This run uses the ASAP7 PDK with modified .lib files. The gates' delay, capacitance and power values were changed, so the results differ from those of the original ASAP7. The other PDK files (.lef, .gds, wire RC) are unchanged.

===== src/rtl/fb_window_mapper.sv =====
// fb_window_mapper: maps the raster onto a framebuffer window and builds read addresses.
// In: clk, rstn, col/row, hsync_in/vsync_in, window config, fb_rd_data.
// Out: fb_rd_addr/fb_rd_en, hsync_out/vsync_out, rgb_out.
module fb_window_mapper #(
  parameter int FB_W    = 640,
  parameter int FB_H    = 480,
  parameter int DISP_W  = 800,
  parameter int DISP_H  = 600,
  parameter int H_TOTAL = 1056,
  parameter int V_TOTAL = 628,
  parameter int ADDR_W  = 19,
  parameter int DATA_W  = 12,
  parameter int RD_LAT  = 1
) (
  input  logic              clk,
  input  logic              rstn,
  input  logic [10:0]       col,
  input  logic [9:0]        row,
  input  logic              hsync_in,
  input  logic              vsync_in,
  input  logic [10:0]       x_off,
  input  logic [9:0]        y_off,
  input  logic              scale2,
  input  logic              mirror,
  input  logic [DATA_W-1:0] border_rgb,
  output logic [ADDR_W-1:0] fb_rd_addr,
  output logic              fb_rd_en,
  input  logic [DATA_W-1:0] fb_rd_data,
  output logic              hsync_out,
  output logic              vsync_out,
  output logic [DATA_W-1:0] rgb_out
);

  localparam int XCW = $clog2(FB_W + 1);
  localparam int FRW = $clog2(FB_H + 1);

  localparam logic [10:0] C_HLAST = 11'(H_TOTAL - 1);
  localparam logic [9:0]  C_VLAST = 10'(V_TOTAL - 1);
  localparam logic [10:0] C_DW    = 11'(DISP_W);
  localparam logic [9:0]  C_DH    = 10'(DISP_H);
  localparam logic [ADDR_W-1:0] C_FBW_A = ADDR_W'(FB_W);
  localparam logic [XCW-1:0]    C_XMAX  = XCW'(FB_W - 1);
  localparam logic [FRW-1:0]    C_FBH   = FRW'(FB_H);

  logic [10:0]       r_x_off;
  logic [9:0]        r_y_off;
  logic              r_scale2;
  logic              r_mirror;
  logic [DATA_W-1:0] r_border;

  logic [ADDR_W-1:0] r_line_base;
  logic              r_ysub;
  logic [FRW-1:0]    r_fb_row;
  logic [XCW-1:0]    r_xcnt;
  logic              r_xsub;

  logic [ADDR_W-1:0] r_addr;
  logic              r_en;
  logic              r_vis1;
  logic              r_hs1;
  logic              r_vs1;
  // flags per stage: {in-window, visible, hsync, vsync}
  logic [3:0]        r_pipe [RD_LAT];
  logic [DATA_W-1:0] r_rgb;
  logic              r_hs_o;
  logic              r_vs_o;

  logic              w_frame_end;
  logic              w_line_end;
  logic [11:0]       w_ww;
  logic [10:0]       w_wh;
  logic [11:0]       w_x_end;
  logic [10:0]       w_y_end;
  logic              w_in_x;
  logic              w_in_y;
  logic              w_vis;
  logic              w_in;
  logic [XCW-1:0]    w_acol;
  logic [ADDR_W-1:0] w_addr;
  logic [3:0]        w_tail;

  assign w_line_end  = (col == C_HLAST);
  assign w_frame_end = w_line_end && (row == C_VLAST);

  // Bounds carry one extra bit so a far-right/bottom window never wraps.
  assign w_ww    = r_scale2 ? 12'(2 * FB_W) : 12'(FB_W);
  assign w_wh    = r_scale2 ? 11'(2 * FB_H) : 11'(FB_H);
  assign w_x_end = {1'b0, r_x_off} + w_ww;
  assign w_y_end = {1'b0, r_y_off} + w_wh;
  assign w_in_x  = (col >= r_x_off) && ({1'b0, col} < w_x_end);
  assign w_in_y  = (row >= r_y_off) && ({1'b0, row} < w_y_end);
  assign w_vis   = (col < C_DW) && (row < C_DH);
  assign w_in    = w_in_x && w_in_y && w_vis;

  assign w_acol = r_mirror ? (C_XMAX - r_xcnt) : r_xcnt;
  assign w_addr = r_line_base + ADDR_W'(w_acol);

  // Config only moves at the frame boundary so a frame never tears.
  always_ff @(posedge clk) begin
    if (!rstn) begin
      r_x_off  <= 11'd80;
      r_y_off  <= 10'd60;
      r_scale2 <= 1'b0;
      r_mirror <= 1'b0;
      r_border <= '1;
    end else if (w_frame_end) begin
      r_x_off  <= x_off;
      r_y_off  <= y_off;
      r_scale2 <= scale2;
      r_mirror <= mirror;
      r_border <= border_rgb;
    end
  end

  always_ff @(posedge clk) begin
    if (!rstn || w_frame_end) begin
      r_line_base <= '0;
      r_ysub      <= 1'b0;
      r_fb_row    <= '0;
    end else if (w_line_end && w_in_y) begin
      if (r_scale2)
        r_ysub <= ~r_ysub;
      if ((!r_scale2 || r_ysub) && (r_fb_row != C_FBH)) begin
        r_line_base <= r_line_base + C_FBW_A;
        r_fb_row    <= r_fb_row + 1'b1;
      end
    end
  end

  always_ff @(posedge clk) begin
    if (!rstn || w_line_end) begin
      r_xcnt <= '0;
      r_xsub <= 1'b0;
    end else if (w_in) begin
      if (!r_scale2 || r_xsub)
        r_xcnt <= r_xcnt + 1'b1;
      if (r_scale2)
        r_xsub <= ~r_xsub;
    end
  end

  always_ff @(posedge clk) begin
    if (!rstn) begin
      r_addr <= '0;
      r_en   <= 1'b0;
      r_vis1 <= 1'b0;
      r_hs1  <= 1'b0;
      r_vs1  <= 1'b0;
    end else begin
      r_en   <= w_in;
      r_vis1 <= w_vis;
      r_hs1  <= hsync_in;
      r_vs1  <= vsync_in;
      if (w_in)
        r_addr <= w_addr;
    end
  end

  // Flags ride alongside the memory read so they meet the returned data.
  always_ff @(posedge clk) begin
    if (!rstn) begin
      for (int i = 0; i < RD_LAT; i++)
        r_pipe[i] <= '0;
    end else begin
      r_pipe[0] <= {r_en, r_vis1, r_hs1, r_vs1};
      for (int i = 1; i < RD_LAT; i++)
        r_pipe[i] <= r_pipe[i-1];
    end
  end

  assign w_tail = r_pipe[RD_LAT-1];

  always_ff @(posedge clk) begin
    if (!rstn) begin
      r_rgb  <= '0;
      r_hs_o <= 1'b0;
      r_vs_o <= 1'b0;
    end else begin
      r_hs_o <= w_tail[1];
      r_vs_o <= w_tail[0];
      if (w_tail[3])
        r_rgb <= fb_rd_data;
      else if (w_tail[2])
        r_rgb <= r_border;
      else
        r_rgb <= '0;
    end
  end

  assign fb_rd_addr = r_addr;
  assign fb_rd_en   = r_en;
  assign hsync_out  = r_hs_o;
  assign vsync_out  = r_vs_o;
  assign rgb_out    = r_rgb;

endmodule

===== config.mk =====
export PLATFORM = asap7
export DESIGN_NAME = fb_window_mapper
export DESIGN_NICKNAME = d
export VERILOG_FILES = /design/src/rtl/fb_window_mapper.sv
export SDC_FILE = /design/constraint.sdc
export NUM_CORES = 1
export LEC_CHECK = 0
export ABC_AREA = 1
export BUFFER_PORTS_ARGS = -buffer_cell BUFx4_ASAP7_75t_R
export CAP_MARGIN = 5
export CORE_MARGIN = 1
export CORE_UTILIZATION = 59
export CORNER = WC
export DETAILED_ROUTE_END_ITERATION = 8
export PLACE_DENSITY = 0.83
export SYNTH_ARGS = -nofsm -noshare
export SYNTH_HDL_FRONTEND = slang
export SYNTH_SLANG_ARGS = --single-unit
export WC_NLDM_LIB_FILES = /design/modified/asap7sc7p5t_AO_RVT_SS_nldm_211120.lib /design/modified/asap7sc7p5t_INVBUF_RVT_SS_nldm_220122.lib /design/modified/asap7sc7p5t_OA_RVT_SS_nldm_211120.lib /design/modified/asap7sc7p5t_SIMPLE_RVT_SS_nldm_211120.lib /design/modified/asap7sc7p5t_SEQ_RVT_SS_nldm_220123.lib

===== constraint.sdc =====
# times in ps, capacitances in fF
create_clock -name clk -period 445 [get_ports clk]
set_input_delay 44.5 -clock clk [delete_from_list [all_inputs] [get_ports clk]]
set_output_delay 44.5 -clock clk [all_outputs]
set_load 5 [all_outputs]

===== asap7_excerpts/config.mk =====
# Some lines of asap7/config.mk
# The design's config.mk overrides what is set with ?=.
export DONT_USE_CELLS          = *x1p*_ASAP7* *xp*_ASAP7*
export DONT_USE_CELLS          += SDF* ICG*
export PLACE_DENSITY ?= 0.60
export MIN_ROUTING_LAYER       ?= M2
export MIN_CLK_ROUTING_LAYER   ?= M4
export MAX_ROUTING_LAYER       ?= M7

===== asap7_excerpts/tech.lef =====
# Some lines of asap7/lef/asap7_tech_1x_201209.lef
LAYER M1
  TYPE ROUTING ;
  DIRECTION VERTICAL ;
  PITCH 0.036 ;
  WIDTH 0.018 ;
END M1
LAYER M2
  TYPE ROUTING ;
  DIRECTION HORIZONTAL ;
  WIDTH 0.018 ;
  PITCH 0.045 0.036 ;
END M2
LAYER M3
  TYPE ROUTING ;
  DIRECTION VERTICAL ;
  PITCH 0.036 ;
  WIDTH 0.018 ;
END M3
LAYER M4
  TYPE ROUTING ;
  DIRECTION HORIZONTAL ;
  PITCH 0.048 ;
  WIDTH 0.024 ;
END M4
LAYER M5
  TYPE ROUTING ;
  DIRECTION VERTICAL ;
  PITCH 0.048 ;
  WIDTH 0.024 ;
END M5
LAYER M6
  TYPE ROUTING ;
  DIRECTION HORIZONTAL ;
  PITCH 0.064 ;
  WIDTH 0.032 ;
END M6
LAYER M7
  TYPE ROUTING ;
  DIRECTION VERTICAL ;
  PITCH 0.064 ;
  WIDTH 0.032 ;
  TYPE ROUTING ;
  DIRECTION VERTICAL ;
END M7
# Some lines of asap7/lef/asap7sc7p5t_28_R_1x_220121a.lef
SITE asap7sc7p5t
  CLASS CORE ;
  SIZE 0.054 BY 0.270 ;
END asap7sc7p5t

===== asap7_excerpts/setRC.tcl =====
# Some lines of asap7/setRC.tcl
# Resistance in kohm and capacitance in fF, per um of wire. Final timing uses extracted values instead.
set_layer_rc -layer M2 -resistance 4.62311E-02 -capacitance 1.84542E-01
set_layer_rc -layer M3 -resistance 3.63251E-02 -capacitance 1.53955E-01
set_layer_rc -layer M4 -resistance 2.03083E-02 -capacitance 1.89434E-01
set_layer_rc -layer M5 -resistance 1.93005E-02 -capacitance 1.71593E-01
set_layer_rc -layer M6 -resistance 1.18619E-02 -capacitance 1.76146E-01
set_layer_rc -layer M7 -resistance 1.25311E-02 -capacitance 1.47030E-01
set_wire_rc -signal -resistance 3.23151E-02 -capacitance 1.73323E-01
set_wire_rc -clock -resistance 5.13971E-02 -capacitance 1.44549E-01

===== asap7_excerpts/modified/cells.lib =====
/* Modified .lib (not the original ASAP7 values) */
/* Excerpt of the modified library that the flow read. It holds, for a selection of cell families,
   the type with the most instances after synthesis (run 1). Some cells of the worst setup path
   after layout (run 1) are included. Some of that path's arcs have their delay table, with only the
   index points near the path's slews and loads. Of an arc's conditions, only those that set its
   delay on the path are kept. Further tables are examples, with their first few index points only.
   Units and nominal conditions, the same in each file, are given once. Other cells, attributes and
   tables are omitted. */
/* /design/modified/asap7sc7p5t_AO_RVT_SS_nldm_211120.lib (modified) */
library (asap7sc7p5t_AO_RVT_SS_nldm_211120) {
  delay_model : table_lookup;
  capacitive_load_unit (1,ff);
  leakage_power_unit : "1pW";
  time_unit : "1ps";
  voltage_unit : "1V";
  nom_voltage : 0.63;
  lu_table_template (delay_template_7x7_x1) {
    variable_1 : input_net_transition;
    variable_2 : total_output_net_capacitance;
  }
  cell (AO21x1_ASAP7_75t_R) {
    area : 0.08748;
    pin (Y) {
      direction : output;
      function : "(A1 * A2) + (B)";
      timing () {
        related_pin : "A2";
        timing_sense : positive_unate;
        timing_type : combinational;
        cell_fall (delay_template_7x7_x1) {
          index_1 ("40, 80");
          index_2 ("0.72, 1.44, 2.88");
          values ( \
            "31.9153, 35.6622, 42.2413", \
            "38.4268, 42.4758, 49.3173" \
          );
        }
      }
    }
    pin (A1) {
      direction : input;
      capacitance : 0.586537;
      rise_capacitance : 0.586537;
      fall_capacitance : 0.578048;
    }
    pin (A2) {
      direction : input;
      capacitance : 0.602207;
      rise_capacitance : 0.601936;
      fall_capacitance : 0.602207;
    }
    pin (B) {
      direction : input;
      capacitance : 0.603221;
      rise_capacitance : 0.598889;
      fall_capacitance : 0.603221;
    }
  }
  cell (AOI21x1_ASAP7_75t_R) {
    area : 0.11664;
    leakage_power () {
      value : 1447.02;
    }
    pin (Y) {
      direction : output;
      function : "(!A1 * !B) + (!A2 * !B)";
    }
    pin (A1) {
      direction : input;
      capacitance : 1.17357;
      rise_capacitance : 1.16372;
      fall_capacitance : 1.17357;
    }
    pin (A2) {
      direction : input;
      capacitance : 1.0093;
      rise_capacitance : 1.0093;
      fall_capacitance : 1.00674;
    }
    pin (B) {
      direction : input;
      capacitance : 1.21564;
      rise_capacitance : 1.21564;
      fall_capacitance : 1.21323;
    }
  }
}
/* /design/modified/asap7sc7p5t_INVBUF_RVT_SS_nldm_220122.lib (modified) */
library (asap7sc7p5t_INVBUF_RVT_SS_nldm_211120) {
  lu_table_template (delay_template_7x7_x1) {
    variable_1 : input_net_transition;
    variable_2 : total_output_net_capacitance;
  }
  cell (BUFx2_ASAP7_75t_R) {
    area : 0.0729;
    leakage_power () {
      value : 2017.91;
    }
    pin (Y) {
      direction : output;
      function : "A";
      timing () {
        related_pin : "A";
        timing_sense : positive_unate;
        timing_type : combinational;
        cell_rise (delay_template_7x7_x1) {
          index_1 ("5, 10");
          index_2 ("1.44, 2.88, 5.76");
          values ( \
            "15.3765, 18.714, 24.8002", \
            "16.5716, 19.9241, 25.9477" \
          );
        }
      }
    }
    pin (A) {
      direction : input;
      capacitance : 0.410265;
      rise_capacitance : 0.410265;
      fall_capacitance : 0.410164;
    }
  }
  cell (INVx1_ASAP7_75t_R) {
    area : 0.04374;
    leakage_power () {
      value : 792.017;
    }
    pin (Y) {
      direction : output;
      function : "!A";
      timing () {
        related_pin : "A";
        timing_sense : negative_unate;
        timing_type : combinational;
        cell_fall (delay_template_7x7_x1) {
          index_1 ("20, 40, 80, 160");
          index_2 ("2.88, 5.76");
          values ( \
            "18.9218, 29.8111", \
            "24.9009, 35.7806", \
            "34.3417, 47.8483", \
            "46.8721, 66.0443" \
          );
        }
      }
    }
    pin (A) {
      direction : input;
      capacitance : 0.64243;
      rise_capacitance : 0.64243;
      fall_capacitance : 0.641704;
    }
  }
}
/* /design/modified/asap7sc7p5t_OA_RVT_SS_nldm_211120.lib (modified) */
library (asap7sc7p5t_OA_RVT_SS_nldm_211120) {
  lu_table_template (delay_template_7x7_x1) {
    variable_1 : input_net_transition;
    variable_2 : total_output_net_capacitance;
  }
  power_lut_template (power_template_7x7_x1) {
    variable_1 : input_transition_time;
    variable_2 : total_output_net_capacitance;
  }
  cell (OAI21x1_ASAP7_75t_R) {
    area : 0.11664;
    leakage_power () {
      value : 2711.08;
    }
    pin (Y) {
      direction : output;
      function : "(!A1 * !A2) + (!B)";
      timing () {
        related_pin : "B";
        timing_sense : negative_unate;
        timing_type : combinational;
        when : "(!A1 * A2)";
        cell_rise (delay_template_7x7_x1) {
          index_1 ("5, 10, 20");
          index_2 ("0.72, 1.44");
          values ( \
            "5.98096, 7.77238", \
            "7.30153, 9.08434", \
            "9.58271, 11.7519" \
          );
        }
      }
      internal_power () {
        related_pin : "B";
        when : "(!A1 * A2)";
        rise_power (power_template_7x7_x1) {
          index_1 ("5, 10, 20");
          index_2 ("0.72, 1.44");
          values ( \
            "0.312376, 0.316284", \
            "0.306823, 0.310723", \
            "0.299335, 0.304589" \
          );
        }
      }
    }
    pin (A1) {
      direction : input;
      capacitance : 0.884286;
      rise_capacitance : 0.884286;
      fall_capacitance : 0.875893;
    }
    pin (A2) {
      direction : input;
      capacitance : 0.751956;
      rise_capacitance : 0.751956;
      fall_capacitance : 0.750349;
    }
    pin (B) {
      direction : input;
      capacitance : 1.0041;
      rise_capacitance : 1.00331;
      fall_capacitance : 1.0041;
    }
  }
}
/* /design/modified/asap7sc7p5t_SIMPLE_RVT_SS_nldm_211120.lib (modified) */
library (asap7sc7p5t_SIMPLE_RVT_SS_nldm_211120) {
  lu_table_template (delay_template_7x7_x1) {
    variable_1 : input_net_transition;
    variable_2 : total_output_net_capacitance;
  }
  power_lut_template (power_template_7x7_x1) {
    variable_1 : input_transition_time;
    variable_2 : total_output_net_capacitance;
  }
  cell (AND3x1_ASAP7_75t_R) {
    area : 0.08748;
    leakage_power () {
      value : 1960.14;
    }
    pin (Y) {
      direction : output;
      function : "(A * B * C)";
      timing () {
        related_pin : "A";
        timing_sense : positive_unate;
        timing_type : combinational;
        cell_rise (delay_template_7x7_x1) {
          index_1 ("5, 10, 20");
          index_2 ("0.72, 1.44");
          values ( \
            "23.9486, 28.3052", \
            "24.8526, 29.1835", \
            "26.9248, 31.2684" \
          );
        }
      }
    }
    pin (A) {
      direction : input;
      capacitance : 0.565128;
      rise_capacitance : 0.563457;
      fall_capacitance : 0.565128;
    }
    pin (B) {
      direction : input;
      capacitance : 0.526467;
      rise_capacitance : 0.526467;
      fall_capacitance : 0.517044;
    }
    pin (C) {
      direction : input;
      capacitance : 0.525653;
      rise_capacitance : 0.525653;
      fall_capacitance : 0.514409;
    }
  }
  cell (FAx1_ASAP7_75t_R) {
    area : 0.20412;
    pin (CON) {
      direction : output;
      function : "(!A * !B) + (!A * !CI) + (!B * !CI)";
    }
    pin (SN) {
      direction : output;
      function : "(A * B * !CI) + (A * !B * CI) + (!A * B * CI) + (!A * !B * !CI)";
      timing () {
        related_pin : "CI";
        timing_sense : positive_unate;
        timing_type : combinational;
        when : "(!A * B)";
        cell_fall (delay_template_7x7_x1) {
          index_1 ("10, 20, 40");
          index_2 ("1.44, 2.88, 5.76");
          values ( \
            "65.3372, 101.247, 172.903", \
            "67.6252, 103.489, 175.218", \
            "72.0864, 108.202, 180.036" \
          );
        }
      }
    }
    pin (A) {
      direction : input;
      capacitance : 1.88319;
      rise_capacitance : 1.88319;
      fall_capacitance : 1.87949;
    }
    pin (B) {
      direction : input;
      capacitance : 2.06054;
      rise_capacitance : 2.0594;
      fall_capacitance : 2.06054;
    }
    pin (CI) {
      direction : input;
      capacitance : 1.56363;
      rise_capacitance : 1.55848;
      fall_capacitance : 1.56363;
    }
  }
  cell (MAJx2_ASAP7_75t_R) {
    area : 0.13122;
    leakage_power () {
      value : 2583.02;
    }
    pin (Y) {
      direction : output;
      function : "(A * B) + (A * C) + (B * C)";
    }
    pin (A) {
      direction : input;
      capacitance : 0.622586;
      rise_capacitance : 0.622265;
      fall_capacitance : 0.622586;
    }
    pin (B) {
      direction : input;
      capacitance : 1.17178;
      rise_capacitance : 1.16237;
      fall_capacitance : 1.17178;
    }
    pin (C) {
      direction : input;
      capacitance : 0.988536;
      rise_capacitance : 0.988536;
      fall_capacitance : 0.986624;
    }
  }
  cell (NAND2x1_ASAP7_75t_R) {
    area : 0.08748;
    leakage_power () {
      value : 1193.28;
    }
    pin (Y) {
      direction : output;
      function : "(!A) + (!B)";
      internal_power () {
        related_pin : "B";
        rise_power (power_template_7x7_x1) {
          index_1 ("5, 10, 20");
          index_2 ("0.72, 1.44, 2.88");
          values ( \
            "0.136254, 0.140516, 0.143616", \
            "0.130658, 0.135994, 0.13969", \
            "0.126313, 0.129191, 0.134579" \
          );
        }
      }
    }
    pin (A) {
      direction : input;
      capacitance : 1.05438;
      rise_capacitance : 1.05438;
      fall_capacitance : 1.01736;
    }
    pin (B) {
      direction : input;
      capacitance : 1.05387;
      rise_capacitance : 1.05376;
      fall_capacitance : 1.05387;
    }
  }
  cell (NAND2x2_ASAP7_75t_R) {
    area : 0.1458;
    pin (Y) {
      direction : output;
      function : "(!A) + (!B)";
      timing () {
        related_pin : "B";
        timing_sense : negative_unate;
        timing_type : combinational;
        cell_fall (delay_template_7x7_x1) {
          index_1 ("10, 20, 40, 80");
          index_2 ("2.88, 5.76");
          values ( \
            "6.96687, 10.1029", \
            "8.57436, 11.7117", \
            "11.2022, 15.0643", \
            "14.601, 19.8845" \
          );
        }
      }
    }
    pin (A) {
      direction : input;
      capacitance : 2.04199;
      rise_capacitance : 2.04199;
      fall_capacitance : 1.97258;
    }
    pin (B) {
      direction : input;
      capacitance : 2.17848;
      rise_capacitance : 2.17848;
      fall_capacitance : 2.17585;
    }
  }
  cell (NOR2x1_ASAP7_75t_R) {
    area : 0.08748;
    leakage_power () {
      value : 919.72;
    }
    pin (Y) {
      direction : output;
      function : "(!A * !B)";
    }
    pin (A) {
      direction : input;
      capacitance : 1.10944;
      rise_capacitance : 1.07745;
      fall_capacitance : 1.10944;
    }
    pin (B) {
      direction : input;
      capacitance : 1.12767;
      rise_capacitance : 1.12767;
      fall_capacitance : 1.12564;
    }
  }
  cell (NOR2x2_ASAP7_75t_R) {
    area : 0.1458;
    pin (Y) {
      direction : output;
      function : "(!A * !B)";
      timing () {
        related_pin : "B";
        timing_sense : negative_unate;
        timing_type : combinational;
        cell_rise (delay_template_7x7_x1) {
          index_1 ("40, 80");
          index_2 ("11.52, 23.04");
          values ( \
            "31.1757, 51.6905", \
            "38.3229, 58.9294" \
          );
        }
      }
    }
    pin (A) {
      direction : input;
      capacitance : 2.13595;
      rise_capacitance : 2.07508;
      fall_capacitance : 2.13595;
    }
    pin (B) {
      direction : input;
      capacitance : 2.27412;
      rise_capacitance : 2.27412;
      fall_capacitance : 2.27115;
    }
  }
  cell (OR3x1_ASAP7_75t_R) {
    area : 0.08748;
    leakage_power () {
      value : 1189.72;
    }
    pin (Y) {
      direction : output;
      function : "(A) + (B) + (C)";
    }
    pin (A) {
      direction : input;
      capacitance : 0.631556;
      rise_capacitance : 0.631556;
      fall_capacitance : 0.630705;
    }
    pin (B) {
      direction : input;
      capacitance : 0.587538;
      rise_capacitance : 0.579955;
      fall_capacitance : 0.587538;
    }
    pin (C) {
      direction : input;
      capacitance : 0.588138;
      rise_capacitance : 0.577863;
      fall_capacitance : 0.588138;
    }
  }
  cell (OR3x2_ASAP7_75t_R) {
    area : 0.10206;
    pin (Y) {
      direction : output;
      function : "(A) + (B) + (C)";
      timing () {
        related_pin : "A";
        timing_sense : positive_unate;
        timing_type : combinational;
        cell_fall (delay_template_7x7_x1) {
          index_1 ("10, 20");
          index_2 ("1.44, 2.88");
          values ( \
            "27.534, 30.9386", \
            "28.6588, 32.067" \
          );
        }
      }
    }
    pin (A) {
      direction : input;
      capacitance : 0.632201;
      rise_capacitance : 0.632201;
      fall_capacitance : 0.631095;
    }
    pin (B) {
      direction : input;
      capacitance : 0.585074;
      rise_capacitance : 0.576865;
      fall_capacitance : 0.585074;
    }
    pin (C) {
      direction : input;
      capacitance : 0.61904;
      rise_capacitance : 0.609295;
      fall_capacitance : 0.61904;
    }
  }
  cell (XOR2x2_ASAP7_75t_R) {
    area : 0.16038;
    leakage_power () {
      value : 4048.58;
    }
    pin (Y) {
      direction : output;
      function : "(A * !B) + (!A * B)";
      timing () {
        related_pin : "A";
        timing_sense : positive_unate;
        timing_type : combinational;
        when : "!B";
        cell_rise (delay_template_7x7_x1) {
          index_1 ("5, 10");
          index_2 ("1.44, 2.88, 5.76");
          values ( \
            "15.5504, 18.4246, 23.3769", \
            "16.236, 19.1041, 24.0529" \
          );
        }
      }
    }
    pin (A) {
      direction : input;
      capacitance : 0.923508;
      rise_capacitance : 0.854023;
      fall_capacitance : 0.923508;
    }
    pin (B) {
      direction : input;
      capacitance : 0.98226;
      rise_capacitance : 0.98226;
      fall_capacitance : 0.973536;
    }
  }
}
/* /design/modified/asap7sc7p5t_SEQ_RVT_SS_nldm_220123.lib (modified) */
library (asap7sc7p5t_SEQ_RVT_SS_nldm_220123) {
  lu_table_template (delay_template_7x7) {
    variable_1 : input_net_transition;
    variable_2 : total_output_net_capacitance;
  }
  power_lut_template (passive_power_template_7x1) {
    variable_1 : input_transition_time;
  }
  cell (DFFHQNx1_ASAP7_75t_R) {
    area : 0.2916;
    leakage_power () {
      value : 3116.76;
    }
    pin (QN) {
      direction : output;
      function : "IQN";
      timing () {
        related_pin : "CLK";
        timing_sense : non_unate;
        timing_type : rising_edge;
        cell_rise (delay_template_7x7) {
          index_1 ("20, 40, 80");
          index_2 ("2.88, 5.76");
          values ( \
            "62.3866, 76.3231", \
            "66.8732, 80.8071", \
            "73.7128, 87.648" \
          );
        }
      }
    }
    pin (CLK) {
      direction : input;
      capacitance : 0.388575;
      rise_capacitance : 0.388513;
      fall_capacitance : 0.388575;
      internal_power () {
        when : "(!D * !QN)";
        fall_power (passive_power_template_7x1) {
          index_1 ("5, 10");
          values ( \
            "0.38812, 0.386311" \
          );
        }
      }
    }
    pin (D) {
      direction : input;
      capacitance : 0.456512;
      rise_capacitance : 0.456512;
      fall_capacitance : 0.451232;
    }
    ff (IQN,IQNN) {
      clocked_on : "CLK";
      next_state : "!D";
    }
  }
}

# results with the modified .lib
-- Word-level counts from Yosys, hierarchy flattened
Memory sizes are Yosys's and may differ from the RTL's.
Index checks and enable logic that the tools add are counted.
- flip-flop bits (word level): 112
- latch bits: 0
- memory bits (writable): 4
- memory bits (read-only): 0
- word-level logic and storage cells: 65
- memories: 1
- add/sub/neg operators: 7
- multipliers: 0
- divide/modulo/power cells: 0
- $lt $le $gt $ge: 6
- eq/ne operators: 3
- shift operators: 0
- muxes and demuxes: 9
- bitwise logic cells: 2
- reduce and logical (&&, ||, !) cells: 19
- memory list (memory ; words ; width ; rd ports ; clocked after memory_dff ; wr ports ; line ; text):
    r_pipe ; 1 ; 4 ; 1 ; 0 ; 1 ; 63 ; logic [3:0] r_pipe [RD_LAT];
- operator list (kind ; count):
    $mux 12 ; 2
    $mux 10 ; 2
    $add 19x10->19 ; 1
    $add 19x10->19 const B ; 1
    $add 11x11->12 ; 1
    $lt 11x12->1 ; 1
    $add 10x10->11 ; 1
    $eq 11x11->1 const B ; 1
    $ge 11x11->1 ; 1
    $lt 10x11->1 ; 1
    $lt 11x10->1 const B ; 1
    $mux 11 ; 1
    $add 10x1->10 const B ; 1
    $eq 10x10->1 const B ; 1
    $ge 10x10->1 ; 1
    $lt 10x10->1 const B ; 1
    $sub 10x10->10 const A ; 1
    $add 9x1->9 const B ; 1
    $ne 9x9->1 const B ; 1
    $logic_and 1x1->1 ; 8
    $reduce_and 2->1 ; 4
    $logic_or 1x1->1 ; 4
    $mux 4 ; 1
    $reduce_or 4->1 ; 1
    3 further kinds ; 7

-- Logic depth before layout (Yosys ltp)
Gate-level depths: netlist (run 1).
- word-level depth: 7
- gate-level depth with buffers: 18
- mapped depth without buffers: 17

-- Worst setup path after synthesis (run 1)
Ideal clock, no wire load.
- kind: register to register
- from: reg r_mirror
- to: reg r_addr[17] (netlist: fb_rd_addr[17])
- arrival: 385.0 ps
- required time: 427.2 ps
- path slack: 42.2 ps
- cell stages (with the launch flop): 19
- path through: DFFHQNx1 BUFx2 INVx1 AND2x2 AO21x1 FAx1 INVx1 FAx1 NAND2x1 NOR2x1 NAND2x1 NOR2x1 INVx1 NOR2x1 INVx1 NOR2x1 NOR2x1 OA21x2 NOR2x1
- word-level cells in the longest chain between the ends: 2
- ends and longest elaborated chain (element ; line ; text):
    start: declaration ; 48 ; logic r_mirror;
    start signal: assignment ; 110 ; r_mirror <= mirror;
    $mux 10 ; 95 ; assign w_acol = r_mirror ? (C_XMAX - r_xcnt) : r_xcnt;
    $add 19x10->19 ; 96 ; assign w_addr = r_line_base + ADDR_W'(w_acol);
    end signal: assignment ; 155 ; r_addr <= w_addr;
    end: declaration ; 57 ; logic [ADDR_W-1:0] r_addr;
Every way passes these cells.
A chain may end at the register's enable or synchronous reset.

-- Worst setup path after layout (run 1)
- from: reg r_y_off[5]
- to: reg r_addr[3] (netlist: fb_rd_addr[3])
- word-level cells in the longest chain between the ends: 5
- elaborated cells on any way between the ends: 6
- classes of those cells: 1 x add/sub; 2 x order compare; 3 x reduce/logical
- ends and longest elaborated chain (element ; line ; text):
    start: declaration ; 46 ; logic [9:0] r_y_off;
    start signal: assignment ; 108 ; r_y_off <= y_off;
    $add 10x10->11 ; 89 ; assign w_y_end = {1'b0, r_y_off} + w_wh;
    $lt 10x11->1 ; 91 ; assign w_in_y = (row >= r_y_off) && ({1'b0, row} < w_y_end);
    $logic_and 1x1->1 (*) ; 91 ;
    $logic_and 1x1->1 (*) (2 in series) ; 93 ; assign w_in = w_in_x && w_in_y && w_vis;
Mark *: on every way between the ends. The rest lies on a longest branch, timed or not.

-- Use of the excerpt's cells after synthesis (run 1)
- instances and area (cell type ; count ; total area (um^2)):
    NAND2x1 ; 127 ; 11.110
    DFFHQNx1 ; 109 ; 31.784
    INVx1 ; 102 ; 4.461
    NOR2x1 ; 73 ; 6.386
    OAI21x1 ; 72 ; 8.398
    BUFx2 ; 59 ; 4.301
    XOR2x2 ; 46 ; 7.377
    AOI21x1 ; 38 ; 4.432
    AND3x1 ; 12 ; 1.050
    AO21x1 ; 8 ; 0.700
    NOR2x2 ; 7 ; 1.021
    OR3x1 ; 7 ; 0.612
    NAND2x2 ; 6 ; 0.875
    MAJx2 ; 5 ; 0.656
    FAx1 ; 3 ; 0.612
    OR3x2 ; 1 ; 0.102
    types not in the excerpt (21) ; 134 ; 17.263
    total ; 809 ; 101.141

-- Cell delays on the worst setup path of the routed design (run 1)
Loads are pin plus wire capacitance. Wire resistance can move a delay away from a plain table lookup.
- kind: register to register
- launch clock arrival: 58.1 ps
- arc by arc (cell type ; arc ; edge in and out ; input wire delay (ps) ; slew at the input (ps) ; output load (fF) ; cell delay (ps) ; output arrival (ps)):
    DFFHQNx1 ; CLK to QN ; rise to rise ; 0.0 ; 30.7 ; 3.79 ; 69.1 ; 127.2
    INVx1 ; A to Y ; rise to fall ; 0.2 ; 47.9 ; 3.61 ; 29.5 ; 156.9
    NAND2x2 ; B to Y ; fall to rise ; 0.2 ; 36.2 ; 3.16 ; 14.2 ; 171.4
    NAND2x2 ; B to Y ; rise to fall ; 0.3 ; 20.0 ; 3.26 ; 8.9 ; 180.5
    OR3x2 ; A to Y ; fall to fall ; 0.3 ; 14.6 ; 2.22 ; 29.8 ; 210.6
    FAx1 ; CI to SN ; fall to fall ; 0.2 ; 14.6 ; 1.48 ; 67.3 ; 278.1
    AO21x1 ; A2 to Y ; fall to fall ; 0.1 ; 62.3 ; 1.50 ; 39.7 ; 317.9
    NOR3x1 ; C to Y ; fall to rise ; 0.1 ; 19.9 ; 2.13 ; 17.3 ; 335.3
    NAND2x2 ; A to Y ; rise to fall ; 0.2 ; 23.4 ; 6.74 ; 13.1 ; 348.5
    NAND2x2 ; B to Y ; fall to rise ; 0.7 ; 19.3 ; 6.15 ; 15.9 ; 365.1
    NOR2x2 ; A to Y ; rise to fall ; 0.6 ; 27.7 ; 13.10 ; 25.4 ; 391.0
    NOR2x2 ; B to Y ; fall to rise ; 4.6 ; 47.3 ; 16.78 ; 40.7 ; 436.3
    NAND2x1 ; B to Y ; rise to fall ; 1.7 ; 77.9 ; 1.28 ; 13.5 ; 451.5
    OAI21x1 ; B to Y ; fall to rise ; 0.1 ; 15.5 ; 0.88 ; 9.0 ; 460.6
- arrival: 460.7 ps
- required time: 488.3 ps
- path slack: 27.6 ps

# results with the modified .lib
==> flow_summary.toml, run 1 <==
[placed_design]
hpwlAfterDp_um = 1360
place_area_um2 = 109.1
finalWeightedCongestion = 0.5539
place_inst = 948
port-buffer-count = 105

[synth]
syn_avg_cell_area_um2 = 0.1250
synth_warnings = 1
yosysSeqAreaShare = 0.3143
ys_top_cells_by_area = "DFFHQNx1 31%, NAND2x1 11%, OAI21x1 8.3%"
ys_seq_elements = 109
postSynth.asyncResetShare = 0
synth-main-ff-cell = "DFFHQNx1"
syn-instance-count = 809
ys_types = 37
syn_area_um2 = 101.1
synth_most_common_cell = "NAND2x1"
yosysTopAreaCellShare = 0.3143
synth.largest_area_cell = "DFFHQNx1"
mappedNetlistNets = 884
synth.top_cells.by_count = "127 x NAND2x1, 109 x DFFHQNx1, 102 x INVx1, 73 x NOR2x1, 72 x OAI21x1"

[timing]
max_freq_ghz = 2.396
maxSlewViolCount = 0
final-setup-viol-count = 0
tns_ps = 0
finalHoldViolations = 0
rsz0062_at_grt = "false"
period_share = 0.9380
finalClockSkew_ps = 4.726
finalCriticalPeriod_ps = 417.4
slew-limit-headroom = 0.3843
worstMarginPinSlew_ps = 197.0

[drt]
drc = 0
wl_um = 1693
via_count = 6289
ant_nets = 0
drt_iter0_markers = 83
wl_per_cell_um = 1.756
viasPerCell = 6.524
first_pass_iters = 3

[cts]
tritoncts = "built"
clkTransAtPathRegs_ps = 31
h-tree-depth = 3
ctsHoldBuffers = 0
postCtsSetupBuffers = 0
clockBufferDepth = 2
cts_sinks = 109
cts_buffers = 9
clkLatencyLatePin_ps = 58
clockRootBuffer = "BUFx4"
cts-resized-gates = 0

[grt]
grt_use_total = 0.09411
grt_max_degree = 40
gr-total-overflow = 0
grt_pass1_wl_um = 2808
grt_pass1_vias = 6184

[final_layout]
antenna_cells = 0
fin_nets = 938
syn2layout_area_growth_pct = 9.860
drive_gt1_frac = 0.3306
design_area_um2 = 111.1
instances_no_fill = 964

[hold_path]
hold_start = "hsync_in"
hold_end = "r_hs1$_SDFF_PN0_"
hold-path-cell-count = 3
hp-class = "in2reg"

[power]
p_leak_nw = 1663
power.density_nw_per_um2 = 3515
p_total_uw = 390.6
irDropWorstVdd_mv = 1.500

[run]
drv_cap = 0

[floorplanning]
start_util = 0.5997
fp.dieH_um = 15.09
die_area_um2 = 227.8
ios = 106
dieWidth_um = 15.09
coreArea_um2 = 168.7
core.rowCount = 48

[critical_path]
required_ps = 488
max_stage_delay_ps = 69
startpoint = "r_y_off[5]$_SDFFE_PN1P_"
slowest_stage = "DFFHQNx1"
r2r_slack_ps = 28
cp_common_cell = "NAND2x2"
crit_type = "reg2reg"
critical_path_buf_inv_count = 1
worstPathArrival_ps = 461
start_kind = "flip-flop"
end_kind = "flip-flop"
path_cells = "INVx1, NAND2x2, NAND2x2, OR3x2, FAx1, AO21x1, NOR3x1, NAND2x2, NAND2x2, NOR2x2, NOR2x2, NAND2x1, OAI21x1"
rr_endpoint = "fb_rd_addr[3]$_SDFFE_PN0P_"
worstPathMaxFanout = 14
crit_family = "simple AND/OR/NAND/NOR gates"
rr_startpoint = "r_y_off[5]$_SDFFE_PN1P_"
r2r_cells = 13

[outcome]
status = "finished clean"
## metal layers
metal / vias to the layer above / global-route usage / wire, µm
M6: 0 / 0 / 0
M5: 0 / 0.03170 / 65
M1: 2610 / - / -
M2: 3367 / 0.2127 / 678
M3: 251 / 0.1944 / 840
M7: - / 0 / 0
M4: 61 / 0.01740 / 109
## registers in the layout, summed over array words and instances (netlist names), 4 cells and up
signal       cells
r_x_off         11
fb_rd_addr      19
r_border        12
rgb_out         12
r_line_base     12
r_xcnt          10
r_y_off         10
r_fb_row         9
r_pipe           4
## worst max-delay path by stage
stage	to	cells past startpoint	slack (ps)
2_1_floorplan	fb_rd_addr[17]$_SDFFE_PN0P_	18	42
3_3_place_gp	fb_rd_addr[17]$_SDFFE_PN0P_	17	38
3_5_place_dp	fb_rd_addr[17]$_SDFFE_PN0P_	17	30
4_1_cts	fb_rd_addr[17]$_SDFFE_PN0P_	17	29
5_1_grt	fb_rd_addr[17]$_SDFFE_PN0P_	17	8
6_report	fb_rd_addr[3]$_SDFFE_PN0P_	13	28
## cell families after synthesis
logic type               after synthesis  synth area share
flip-flops                           109            0.3143
AND/OR/NAND/NOR                      278            0.2665
adder cells (fa/ha/maj)                8           0.01254
buffers and inverters                177            0.1100
AO/OA/AOI/OAI                        170            0.1903
XOR/XNOR                              67            0.1064
## power by group
part | switching, mW | internal, mW | leakage [nW]
combinational | 0.0284 | 0.0285 | 1340
sequential | 0.00110 | 0.198 | 287
clock | 0.0736 | 0.0595 | 32.8
total | 0.103 | 0.286 | 1660
## layout make-up
cell class                      instances  area, µm²
Fill cell                             864      57.55
Inverter                              109      5.016
Clock buffer                           11      1.298
Sequential cell                       109      31.78
Tap cell                               96      2.799
Timing Repair Buffer                  111      11.30
Clock inverter                          5     0.6853
Multi-Input combinational cell        523      58.23
## through the flow
stage	hold WS [ps]	utilization	setup WS, ps
after global routing	0.01393	0.6588	8.190
final	4.928	0.6588	27.60
after detailed placement	44.51	0.6470	30.19
after CTS	2.698	0.6588	28.60
after floorplan	43.72	-	42.25
after global placement	43.89	0.6470	37.78
## layout by cell type, fill, tap and decap left out, drive strengths merged
master   count
NAND3       16
NOR3         3
OR2          5
NOR2        80
XOR2        46
MAJ          5
AO32         1
AO21         8
DFFHQN     109
OAI22        2
CKINVDC      1
OAI21       72
AOI21       38
AND3        12
AND5         2
OR3          8
BUF        122
OA21        28
AND2        12
INV        113
FA           3
NAND2      133
OA211       21
XNOR2       21
AND4         7
## worst register-to-register path: cells and delay by family (launching register included)
family / cells / stage delay [ps]
adders and majority gates: 1 / 67
buffers and inverters: 1 / 30
and+or+nand+nor: 9 / 187
AOI/OAI and AO/OA: 2 / 49
DFF: 1 / 69
No activity file was read; power rests on OpenSTA's default activity.
==> run 2: changes to the inputs <==
==> constraint.sdc (replaced) <==
# times in ps, capacitances in fF
create_clock -name clk -period 445 [get_ports clk]
set_input_delay 22.25 -clock clk [delete_from_list [all_inputs] [get_ports clk]]
set_output_delay 22.25 -clock clk [all_outputs]
set_load 5 [all_outputs]
# results with the modified .lib
==> flow_summary.toml, run 2 (synthesis gave the netlist of run 1 again) <==
[drt]
first_pass_iters = 4
wl_per_cell_um = 1.722
wl_um = 1725
viasPerCell = 6.534
ant_nets = 0
drt_iter0_markers = 133
drc = 0
via_count = 6547

[power]
power.density_nw_per_um2 = 3374
switching_power_uw = 106.0
irDropWorstVdd_mv = 1.473
seqPwrFrac = 0.518
p_int_uw = 276.5
p_comb_frac = 0.165
switching_share = 0.2758
clock_power_share = 0.316
p_leak_nw = 1692
p_total_uw = 384.2

[critical_path]
end_kind = "flip-flop"
crit_type = "reg2reg"
critical_path_buf_inv_count = 3
path_cells = "XNOR2x2, AND2x2, AO21x1, FAx1, INVx1, FAx1, NAND2x1, NOR2x1, NAND2x1, NOR2x1, INVx1, NOR2x1, INVx1, NOR2x1, NOR2x1, OA21x2, NOR2x1"
worstPathArrival_ps = 465
start_kind = "flip-flop"
slowest_stage = "DFFHQNx1"
worstPathMaxFanout = 4
required_ps = 494
crit_family = "simple AND/OR/NAND/NOR gates"
cp_common_cell = "NOR2x1"
max_stage_delay_ps = 65

[timing]
slew-limit-headroom = 0.3902
maxSlewViolCount = 0
finalClockSkew_ps = 5.104
finalHoldViolations = 0
worstMarginPinSlew_ps = 195.1
max_freq_ghz = 2.404
tns_ps = 0
final-setup-viol-count = 0
finalCriticalPeriod_ps = 415.9
period_share = 0.9347
rsz0062_at_grt = "false"

[floorplanning]
core.rowCount = 48
ios = 106
coreArea_um2 = 168.7
fp.dieH_um = 15.09
dieWidth_um = 15.09
die_area_um2 = 227.8
start_util = 0.5997

[cts]
tritoncts = "built"
clockBufferDepth = 2
postCtsSetupBuffers = 0
clockRootBuffer = "BUFx4"
cts_sinks = 109
clkLatencyLatePin_ps = 59
clkTransAtPathRegs_ps = 31
h-tree-depth = 3
cts_buffers = 9

[hold_path]
hp-class = "in2reg"

[final_layout]
final_cell_mix = "127 x NAND2x1, 114 x BUFx4, 109 x DFFHQNx1"
drive_gt1_frac = 0.3587
fin_nets = 976
final_common_cell = "NAND2x1"
syn2layout_area_growth_pct = 12.56
final_core_util = 0.6750
antenna_cells = 0
largest_reg_flops = 19

[outcome]
status = "finished clean"

[grt]
gr-total-overflow = 0
grt_pass1_wl_um = 2856
grt_use_total = 0.09471
grt_pass1_vias = 6420
grt_max_degree = 40

[placed_design]
hpwlAfterDp_um = 1351
port-buffer-count = 105
finalWeightedCongestion = 0.5460

[run]
drv_cap = 0
## run 2: cell count changes in the layout (fill, tap and decap cells not counted)
cell and delta:
BUFx2 +38, BUFx4f -1, BUFx6f -1, INVx3 +1
CKINVDCx6p67 +1, INVx6 -1, INVx4 +1, BUFx12f -1
BUFx3 +1
## run 2: metal layers
layer	part of all wire	vias up	global-route usage	wire length, µm
M1	-	2686	-	-
M5	0.032	2	0.02971	55
M3	0.50	290	0.2014	867
M6	0	0	0	0
M4	0.075	58	0.01757	129
M2	0.39	3511	0.2089	673
M7	0	-	0	0
## run 2: final timing paths
path / from / to / slack (ps) / cells after the start
hold / removal: x_off[2] / r_x_off[2]$_SDFFE_PN0P_ / 4 / 2
hold reg to reg: r_vs1$_SDFF_PN0_ / r_pipe[0][0]$_SDFF_PN0_ / 43 / 1
setup / recovery: r_xcnt[7]$_SDFFE_PP0P_ / fb_rd_addr[17]$_SDFFE_PN0P_ / 29 / 17
setup reg to reg: r_xcnt[7]$_SDFFE_PP0P_ / fb_rd_addr[17]$_SDFFE_PN0P_ / 29 / 17
## run 2: layout make-up
cell class                 count  area, µm²
sequential                   109      31.78
inverter                     109      5.016
multi-input combinational    523      58.23
tap                           96      2.799
clock buffer                   9     0.9185
timing repair buffer         149      14.01
fill                         824      54.82
clock inverter                 7      1.079
## run 2: what timing repair did
item | 4_1_cts | 5_1_grt
endpoints found under the hold margin | 20 | 16
hold buffers | 22 | 16
gates resized for setup | 0 | 0
## run 2: stage by stage
stage	std cells	setup WS (ps)	cell area, µm²	hold WS, ps
floorplan	809	42.25	101.1	22.23
detailed placement	948	25.20	109.1	44.00
global placement	948	37.80	109.1	43.94
global route	1002	9.128	113.8	0.07865
CTS	986	26.83	112.7	1.462
finish	1002	29.07	113.8	3.661
## run 2: power groups by stage
stage / combinational [mW] / sequential, mW / clock [mW]
2_1_floorplan: 0.0392 / 0.206 / 0
3_3_place_gp: 0.0576 / 0.206 / 0
3_5_place_dp: 0.0581 / 0.206 / 0
4_1_cts: 0.0614 / 0.199 / 0.123
5_1_grt: 0.0661 / 0.199 / 0.129
6_report: 0.0635 / 0.199 / 0.122
## run 2: worst reg2reg max path, delay by kind of cell (launching register included)
kind	cells	stage delay (ps)
compound gates	2	62
fa+ha+maj	2	75
xor+xnor	1	30
simple gates	9	122
buf+inv	3	53
flops	1	65
==> run 3: changes to the inputs <==
Settings changed: CORE_ASPECT_RATIO from default to 1.25, CORE_UTILIZATION 59 to 63, CTS_BUF_LIST from default to BUFx16f_ASAP7_75t_R, PLACE_DENSITY 0.83 to 0.87.
Clock period 445 ps to 505 ps, I/O delays scaled along.
# results with the modified .lib
==> flow_summary.toml, run 3 (synthesis gave the netlist of run 1 again) <==
[floorplanning]
start_util = 0.6383
ios = 106
fp.dieH_um = 16.17
die_area_um2 = 215.5
dieWidth_um = 13.33
core.rowCount = 52
coreArea_um2 = 158.5

[timing]
slew-limit-headroom = 0.3803
worst_slack_ps = 87.16
finalHoldViolations = 0
rsz0062_at_grt = "false"
worstMarginPinSlew_ps = 198.3
maxSlewViolCount = 0
tns_ps = 0
period_share = 0.8274
max_freq_ghz = 2.393
finalClockSkew_ps = 4.120
final-setup-viol-count = 0
finalCriticalPeriod_ps = 417.8

[placed_design]
place_area_um2 = 109.1
finalWeightedCongestion = 0.5553
hpwlAfterDp_um = 1352
place_ws_ps = 88.55
port-buffer-count = 105

[grt]
gr-total-overflow = 0
grt_pass1_wl_um = 2933
grt_use_total = 0.1036
grt_pass1_vias = 6251
grt_max_degree = 46

[critical_path]
end_kind = "flip-flop"
start_kind = "flip-flop"
worstPathMaxFanout = 4
crit_type = "reg2reg"
worstPathArrival_ps = 444
required_ps = 531

[power]
irDropWorstVdd_mv = 3.800
p_leak_nw = 1698
p_total_uw = 436.8
power.density_nw_per_um2 = 3865

[cts]
ctsHoldBuffers = 0
cts_buffers = 9
cts-resized-gates = 0
cts_sinks = 109
clockBufferDepth = 2
postCtsSetupBuffers = 0
clkLatencyLatePin_ps = 40
tritoncts = "built"
clockRootBuffer = "BUFx16f"
clkTransAtPathRegs_ps = 14
h-tree-depth = 3

[run]
drv_cap = 0

[final_layout]
syn2layout_area_growth_pct = 11.75
fin_nets = 936
antenna_cells = 0
largest_reg_flops = 19
final_common_cell = "NAND2x1"
drive_gt1_frac = 0.3279
design_area_um2 = 113.0
final_cell_mix = "127 x NAND2x1, 109 x DFFHQNx1, 105 x BUFx4"
final_core_util = 0.7133

[drt]
drt_iter0_markers = 125
via_count = 6427
wl_per_cell_um = 1.825
drc = 0
first_pass_iters = 2
wl_um = 1770
ant_nets = 0
viasPerCell = 6.626

[outcome]
status = "finished clean"

[hold_path]
hp-class = "in2reg"
[run 3: report_power, final]
| group | total [mW] | leakage, nW | internal [mW] | switching (mW) |
|---|---|---|---|---|
| Sequential | 0.178 | 287 | 0.177 | 0.000991 |
| Clock | 0.207 | 78.3 | 0.132 | 0.0743 |
| Combinational | 0.0516 | 1330 | 0.0251 | 0.0252 |
| Total | 0.437 | 1700 | 0.335 | 0.100 |
[run 3: path summary, 6_finish.rpt]
path | from | end | slack, ps | cells past startpoint
setup / recovery | r_xcnt[7]$_SDFFE_PP0P_ | fb_rd_addr[17]$_SDFFE_PN0P_ | 87 | 17
hold / removal | vsync_in | r_vs1$_SDFF_PN0_ | 8 | 3
setup reg to reg | r_xcnt[7]$_SDFFE_PP0P_ | fb_rd_addr[17]$_SDFFE_PN0P_ | 87 | 17
hold reg to reg | r_pipe[0][0]$_SDFF_PN0_ | vsync_out$_SDFF_PN0_ | 43 | 1
[run 3: worst max-delay path, stage by stage, from the launching register on]
cell	delay [ps]
DFFHQNx1	61
XNOR2x2	30
AND2x2	21
AO21x1	34
FAx1	31
INVx1	21
FAx1	45
NAND2x1	16
NOR2x1	14
NAND2x1	9
NOR2x1	16
INVx1	14
NOR2x1	15
INVx1	18
NOR2x1	13
NOR2x1	8
OA21x2	27
NOR2x1	7
[run 3: layer usage]
metal | up-vias | wire, µm | global-route usage
M1 | 2606 | - | -
M2 | 3469 | 657 | 0.2261
M3 | 288 | 918 | 0.2204
M4 | 64 | 130 | 0.02354
M5 | 0 | 63 | 0.03276
M6 | 0 | 0 | 0
M7 | - | 0 | 0
[run 3: layout make-up]
type,count,area (µm²)
clock inverters,7,1.006
inverters,109,5.016
flip-flops and latches,109,31.78
multi-input cells,523,58.23
repair buffers,109,11.07
well taps,104,3.033
fillers,770,45.43
clock buffers,9,2.887
[run 3: metrics by stage]
stage	std cells	hold slack, ps
detailed placement	954	44.99
global placement	954	44.25
floorplan	809	25.23
global route	970	6.476
finish	970	8.234
CTS	970	6.452
